--- config.mk ---
export PLATFORM = asap7
export DESIGN_NAME = parity_gen
export DESIGN_NICKNAME = d
export VERILOG_FILES = /design/src/rtl/fifo_package.sv /design/src/rtl/parity_skid_buf.sv /design/src/rtl/parity_gen.sv
export SDC_FILE = /design/constraint.sdc
export NUM_CORES = 1
export LEC_CHECK = 0
export BUFFER_PORTS_ARGS = -buffer_cell BUFx2_ASAP7_75t_R
export CORE_AREA = 1.2 1.2 9.8 10
export CORNER = BC
export DETAILED_ROUTE_END_ITERATION = 8
export DIE_AREA = 0 0 11 11.2
export GPL_TIMING_DRIVEN = 0
export PLACE_DENSITY = 0.79
export SLEW_MARGIN = 20
export SYNTH_ARGS = -nofsm -noshare
export SYNTH_HDL_FRONTEND = slang
export SYNTH_HIERARCHICAL = 1
export SYNTH_MINIMUM_KEEP_SIZE = 0
export SYNTH_SLANG_ARGS = --single-unit
--- constraint.sdc ---
# times in ps, capacitances in fF
create_clock -name clk -period 199 [get_ports clk]
set_clock_uncertainty 10 [all_clocks]
set_input_delay 39.8 -clock clk [delete_from_list [all_inputs] [get_ports clk]]
set_output_delay 39.8 -clock clk [all_outputs]
set_load 1 [all_outputs]
--- src/rtl/fifo_package.sv ---
`default_nettype none
// fifo_package: shared defaults and buffer-state encoding for parity_gen.
// Revision 1.0
package fifo_package;

  localparam int    DATA_WIDTH  = 9;
  localparam string PARITY_BIT  = "MSB";
  localparam string PARITY_TYPE = "EVEN";

  typedef enum logic [1:0] {
    BUF_EMPTY = 2'd0,
    BUF_ONE   = 2'd1,
    BUF_FULL  = 2'd2
  } buf_state_e;

endpackage
`default_nettype wire

--- src/rtl/parity_skid_buf.sv ---
`default_nettype none
// parity_skid_buf: 2-entry (main, skid) output buffer with fully registered outputs.
// Revision 1.0
module parity_skid_buf
  import fifo_package::*;
#(
  parameter int WIDTH = DATA_WIDTH + 1
) (
  input  logic             clk,
  input  logic             rst,
  input  logic [WIDTH-1:0] in_data_i,
  input  logic             in_valid_i,
  output logic             in_grant_o,
  output logic [WIDTH-1:0] out_data_o,
  output logic             out_valid_o,
  input  logic             out_grant_i
);

  buf_state_e       state_q, state_d;
  logic [WIDTH-1:0] main_q, main_d;
  logic [WIDTH-1:0] skid_q, skid_d;
  logic             grant_q, grant_d;
  logic             accept;
  logic             pop;

  assign accept = in_valid_i && grant_q;
  assign pop    = (state_q != BUF_EMPTY) && out_grant_i;

  always_ff @(posedge clk) begin
    if (rst) begin
      state_q <= BUF_EMPTY;
      main_q  <= '0;
      skid_q  <= '0;
      grant_q <= 1'b0;
    end else begin
      state_q <= state_d;
      main_q  <= main_d;
      skid_q  <= skid_d;
      grant_q <= grant_d;
    end
  end

  always_comb begin
    state_d = state_q;
    main_d  = main_q;
    skid_d  = skid_q;
    case (state_q)
      BUF_EMPTY: begin
        if (accept) begin
          state_d = BUF_ONE;
          main_d  = in_data_i;
        end
      end
      BUF_ONE: begin
        if (accept && pop) begin
          main_d = in_data_i;
        end else if (accept) begin
          state_d = BUF_FULL;
          skid_d  = in_data_i;
        end else if (pop) begin
          state_d = BUF_EMPTY;
        end
      end
      BUF_FULL: begin
        // grant is low here, so only a pop can move the buffer
        if (pop) begin
          state_d = BUF_ONE;
          main_d  = skid_q;
        end
      end
      default: state_d = BUF_EMPTY;
    endcase
    grant_d = (state_d != BUF_FULL);
  end

  always_comb begin
    out_valid_o = (state_q != BUF_EMPTY);
    out_data_o  = main_q;
    in_grant_o  = grant_q;
  end

endmodule
`default_nettype wire

--- src/rtl/parity_gen.sv ---
`default_nettype none
// parity_gen: appends an even/odd parity bit to each upstream word and feeds a FIFO push port.
// Revision 1.0
module parity_gen #(
  parameter int    DATA_WIDTH  = fifo_package::DATA_WIDTH,
  parameter string PARITY_BIT  = fifo_package::PARITY_BIT,
  parameter string PARITY_TYPE = fifo_package::PARITY_TYPE
) (
  input  logic                  clk,
  input  logic                  rst,
  input  logic [DATA_WIDTH-2:0] data_i,
  input  logic                  valid_i,
  output logic                  grant_o,
  input  logic                  err_inject_i,
  output logic [DATA_WIDTH-1:0] data_o,
  output logic                  push_valid_o,
  input  logic                  push_grant_i,
  output logic [15:0]           word_cnt_o,
  output logic [7:0]            err_cnt_o
);
  import fifo_package::*;

  logic                  parity_raw;
  logic                  parity;
  logic [DATA_WIDTH-1:0] packed_word;
  logic [DATA_WIDTH:0]   entry_out;
  logic                  entry_err;
  logic                  push;
  logic [15:0]           word_cnt_q, word_cnt_d;
  logic [7:0]            err_cnt_q, err_cnt_d;

  generate
    if (PARITY_TYPE == "ODD") begin : g_odd
      assign parity_raw = ~^data_i;
    end else begin : g_even
      assign parity_raw = ^data_i;
    end
  endgenerate

  assign parity = parity_raw ^ err_inject_i;

  generate
    if (PARITY_BIT == "LSB") begin : g_lsb
      assign packed_word = {data_i, parity};
    end else begin : g_msb
      assign packed_word = {parity, data_i};
    end
  endgenerate

  // Each entry carries its injected-error flag above the packed word
  parity_skid_buf #(
    .WIDTH (DATA_WIDTH + 1)
  ) u_buf (
    .clk         (clk),
    .rst         (rst),
    .in_data_i   ({err_inject_i, packed_word}),
    .in_valid_i  (valid_i),
    .in_grant_o  (grant_o),
    .out_data_o  (entry_out),
    .out_valid_o (push_valid_o),
    .out_grant_i (push_grant_i)
  );

  assign data_o    = entry_out[DATA_WIDTH-1:0];
  assign entry_err = entry_out[DATA_WIDTH];
  assign push      = push_valid_o && push_grant_i;

  always_comb begin
    word_cnt_d = word_cnt_q;
    err_cnt_d  = err_cnt_q;
    if (push) begin
      word_cnt_d = word_cnt_q + 16'd1;
      if (entry_err && (err_cnt_q != 8'hFF)) begin
        err_cnt_d = err_cnt_q + 8'd1;
      end
    end
  end

  always_ff @(posedge clk) begin
    if (rst) begin
      word_cnt_q <= '0;
      err_cnt_q  <= '0;
    end else begin
      word_cnt_q <= word_cnt_d;
      err_cnt_q  <= err_cnt_d;
    end
  end

  assign word_cnt_o = word_cnt_q;
  assign err_cnt_o  = err_cnt_q;

endmodule
`default_nettype wire

Word-level counts from Yosys, hierarchy flattened
Index checks and enable logic that the tools add are counted.
{ "word_totals": {"wordCells": 38, "reg_bits": 47, "input_bits": 13} }
{ "classes": {"n_mux": 10, "bitwise": 2, "addsub": 2, "reduce_logical": 11, "eq_ne": 7} }
{ "op_table": {"columns": ["cell", "count"], "rows": [
  ["10-bit 2-to-1 mux", 3],
  ["10-bit one-hot mux with 3 select lines", 1],
  ["16-bit by 1-bit adder with 16-bit output, second input constant", 1],
  ["2-bit 2-to-1 mux", 5],
  ["8-bit by 1-bit adder with 8-bit output, second input constant", 1],
  ["8-bit != test, second input constant", 1],
  ["8-bit parity", 1],
  ["2-bit by 1-bit != test with 1-bit output, second input constant", 3],
  ["2-bit one-hot mux with 3 select lines", 1],
  ["1-bit logical AND", 4],
  ["4-bit AND reduction", 1],
  ["3-bit AND reduction", 1],
  ["3-bit nonzero test", 1],
  ["2-bit by 1-bit == test with 1-bit output, second input constant", 1],
  ["2-bit == test, second input constant", 1],
  ["2-bit zero test", 1],
  ["2-bit != test, second input constant", 1],
  ["2-bit AND reduction", 1],
  ["2-bit nonzero test", 1],
  ["1-bit inverter", 1],
  ["1-bit XOR", 1]
]} }

Depth between registers and ports, before layout
{ "logic_depth": {"depth_word": 7, "mapped_depth": 8, "ltp_nobuf": 7} }

Hierarchy
Netlist, hierarchy kept.
{ "by_module_without_submodules": {"columns": ["mod", "seq_area_each_um2", "cells_each", "area_each_um2", "n_inst"], "rows": [
  ["parity_gen", 6.998, 146, 19.289, 1],
  ["parity_skid_buf", 6.707, 137, 17.394, 1]
]} }

Worst setup path before layout
Ideal clock, no wire load.
{ "synth_timing": {"path_type": "register to register", "startpoint": "register u_buf.state_q[0]", "endpoint": "register word_cnt_q[10] (netlist: word_cnt_o[10])", "t_required_ps": 173.8, "path_stages_with_launch": 9, "n_path_buf": 3, "setup_slack_ps": -27.9, "t_arrival_ps": 201.7, "synth_period_minus_slack_ps": 226.9, "setup_ps": 15.2, "path_cell_list": "DFFHQNx1 > BUFx6f > BUFx2 > NAND2x1 > AND2x2 > AND4x1 > BUFx2 > AO31x2 > AND3x2"} }
{ "synth_between": {"elab_chain_len": 2} }
{ "synth_rtl": {"columns": ["item", "line", "source"], "rows": [
  ["start, declared", "parity_skid_buf.sv:19", "buf_state_e state_q, state_d;"],
  ["start signal, assigned", "parity_skid_buf.sv:36", "state_q <= state_d;"],
  ["2-bit nonzero test", "parity_skid_buf.sv:77", "out_valid_o = (state_q != BUF_EMPTY);"],
  ["named net push_valid_o", "parity_gen.sv:16", "output logic push_valid_o,"],
  ["1-bit logical AND", "parity_gen.sv:66", "assign push = push_valid_o && push_grant_i;"],
  ["end signal, assigned", "parity_gen.sv:84", "word_cnt_q <= word_cnt_d;"],
  ["end, declared", "parity_gen.sv:29", "logic [15:0] word_cnt_q, word_cnt_d;"]
]} }
The timed path passes the listed nets, and every way through them passes these cells.
A chain may end at the register's enable or synchronous reset.

Final worst setup path
{ "layout_timing": {"startpoint": "register word_cnt_q[8] (netlist: word_cnt_o[8])", "endpoint": "register word_cnt_q[14] (netlist: word_cnt_o[14])"} }
{ "layout_between": {"elab_chain_len": 1} }
{ "layout_rtl": {"columns": ["item", "line", "source"], "rows": [
  ["16-bit by 1-bit adder with 16-bit output", "parity_gen.sv:72", "word_cnt_d = word_cnt_q + 16'd1;"]
]} }
No other way between the ends.

==> flow_metrics.tcl <==
set metrics [dict create \
    outcome "completed" \
    startpoint_type "flop" \
    critPathCaptureType "flop" \
    worstMarginPinSlew_ps 48.7 \
    switching_share_pct 26.1 \
    layout-drive-gt1-share_pct 39.8 \
    comb_power_share_pct 16.0 \
    finalMaxSlewViolations 0 \
    grt_use_total_pct 6.88 \
    drtPass1Iterations 2 \
    io_pins 48 \
    period_share_pct 98.0 \
    ys_ff_latch 47 \
    nets 354 \
    p_leak_nw 28.0 \
    start_util_pct 49.8 \
    portBuffers 47 \
    overflow 0 \
    max-vdd-ir-drop_mv 5.30 \
    crit_fanout 7 \
    regToRegSetupSlack_ps 4 \
    crit_required_ps 223 \
    num_vias 2637 \
    crit_type "flop to flop" \
    coreArea_um2 73.7 \
    grt_max_degree 15 \
    yosysWarnings 33 \
    cts_num_sinks 47 \
    synth-seq-area-share_pct 37.4 \
    setup_viol 0 \
    ant_nets 0 \
    synth_area_um2 36.7 \
    die_x_um 11 \
    syn_area_per_cell_um2 0.130 \
    grt_pass1_wl_um 1130 \
    vias_per_cell 6.50 \
    max_freq_ghz 5.13 \
    setup_tns_ps 0 \
    die_area_um2 123 \
    hp-class "input pin to flop" \
    clkPwrFrac_pct 29.5 \
    gp_congestion 0.555 \
    max_cap_viol_count 0 \
    slew_headroom_pct 84.8 \
    syn-num-nets 296 \
    worstPathArrival_ps 219 \
    drc 0 \
    clk_latency_ps 42 \
    clk_path_buf_depth 2 \
    place_hpwl_um 508 \
    fin_crit_ps 195 \
    synthCells 283 \
    cts.hold.buffers_added 0 \
    drt_iter0_markers 82 \
    wl_per_cell_um 1.65 \
    htree_levels 2 \
    cts_tree "built" \
    die_y_um 11.2 \
    diodes 0 \
    internal_power_mw 0.504 \
    cts_buffers 5 \
    totalWireLength_um 671 \
    yosysUniqueCellTypes 33 \
    seqPwrFrac_pct 54.5 \
    grt_pass1_vias 2566 \
    p_sw_mw 0.178 \
    area_growth_pct 18.4 \
    power_mw 0.682 \
    cts.clk_slew.worst_paths_ps 33 \
    rows 32 \
    cts-root-buf "BUFx2" \
    final_hold_viol_count 0 \
    rsz0062_at_grt "no" \
    p_per_area_mw_per_mm2 15700 \
]
Yosys cell counts (all sizes together):
cell type,instances,area (µm²)
AOI21,15,1.75
AOI211,1,0.175
NOR3,6,0.962
OR3,19,1.72
OR5,6,0.700
AND2,7,0.612
OAI21,14,1.63
OA211,12,1.40
AND4,2,0.219
BUF,16,1.34
AO31,4,0.933
AND3,25,2.23
AND5,1,0.117
XOR2,2,0.321
OR4,16,1.65
DFFHQN,47,13.7
OA21,8,0.816
AO21,3,0.262
XNOR2,11,1.76
INV,41,1.79
NAND2,16,1.40
NOR2,6,0.583
NAND3,1,0.160
OR2,4,0.437
critical path, cell delays in order, from the launching register on:
cell	delay, ps
DFFHQNx1	56
OR3x1	30
OR5x1	45
OR5x1	38
OAI21x1	7
cells in the final DEF, fill, tap and decap left out, drive strengths merged:
master | netlist | routed
OR5 | 6 | 6
AND5 | 1 | 1
INV | 41 | 42
NOR2 | 6 | 6
AO31 | 4 | 4
AOI211 | 1 | 1
AOI21 | 15 | 15
NAND3 | 1 | 1
XNOR2 | 11 | 11
BUF | 16 | 74
AND4 | 2 | 2
AND2 | 7 | 7
AND3 | 25 | 25
XOR2 | 2 | 2
OR2 | 4 | 4
AO21 | 3 | 3
NAND2 | 16 | 16
NOR3 | 6 | 6
OR3 | 19 | 19
OR4 | 16 | 16
OA211 | 12 | 12
OA21 | 8 | 8
OAI21 | 14 | 14
DFFHQN | 47 | 47
layout make-up:
type	count	area (µm²)
plain buffers	15	1.37
clock buffers	7	0.714
clock inverters	1	0.0729
fillers	404	30.3
inverters	41	1.81
multi-input cells	179	20.0
flip-flops and latches	47	13.7
well taps	64	1.87
repair buffers	52	3.86
cell families after synthesis:
kind of cell,after synthesis,share of synthesized area (%)
flops,47,37.4
xor+xnor,13,5.68
compound gates,57,19.0
buf+inv,57,8.55
simple gates,109,29.4
routing by layer:
metal | vias up | GRT usage, % | wire length (µm)
M7 | - | 0 | 0
M6 | 0 | 0 | 0
M5 | 0 | 1.87 | 25
M4 | 37 | 2.03 | 41
M3 | 117 | 14.2 | 344
M2 | 1394 | 15.1 | 259
M1 | 1089 | - | -
final timing paths:
path	startpoint	cells after the start	to
setup / recovery	word_cnt_o[8]$_SDFFE_PP0P_	4	word_cnt_o[14]$_SDFFE_PP0P_
hold / removal	rst	3	u_buf/out_data_o[8]$_SDFFE_PP0P_
setup reg to reg	word_cnt_o[8]$_SDFFE_PP0P_	4	word_cnt_o[14]$_SDFFE_PP0P_
hold reg to reg	err_cnt_o[7]$_SDFFE_PP0P_	1	err_cnt_o[6]$_SDFFE_PP0P_
through the flow:
step | setup WS (ps) | util, % | cell area [µm²] | instances | hold slack [ps]
global placement | -10.8 | 57.4 | 42.3 | 394 | 28.8
floorplan | 0.584 | - | 37.0 | 283 | 26.7
CTS | 0.376 | 59.2 | 43.6 | 407 | 6.76
detailed placement | -12.4 | 57.4 | 42.3 | 394 | 29.5
global route | 0.0197 | 58.9 | 43.4 | 406 | 6.02
finish | 3.93 | 58.9 | 43.4 | 406 | 8.19
registers in the layout, summed over array words and instances, names as in the netlist:
name              cells
word_cnt_o           16
u_buf/out_data_o     10
u_buf/skid_q         10
err_cnt_o             8
u_buf/state_q         2
u_buf/in_grant_o      1
power groups by stage:
stage | clock [mW] | combinational [mW] | sequential [mW]
floorplan | 0 | 0.0838 | 0.385
global placement | 0 | 0.108 | 0.386
detailed placement | 0 | 0.109 | 0.386
CTS | 0.204 | 0.112 | 0.372
global route | 0.214 | 0.115 | 0.373
finish | 0.201 | 0.109 | 0.372
timing repair:
| item | in CTS | in global routing |
|---|---|---|
| resized for setup | 2 | 2 |
| pin swaps | 3 | 2 |
| endpoints found under the hold margin | 0 | 0 |
| setup buffers | 5 | 0 |
| endpoints found under the setup margin | 13 | 10 |
Power figures use the tool's default switching activity.
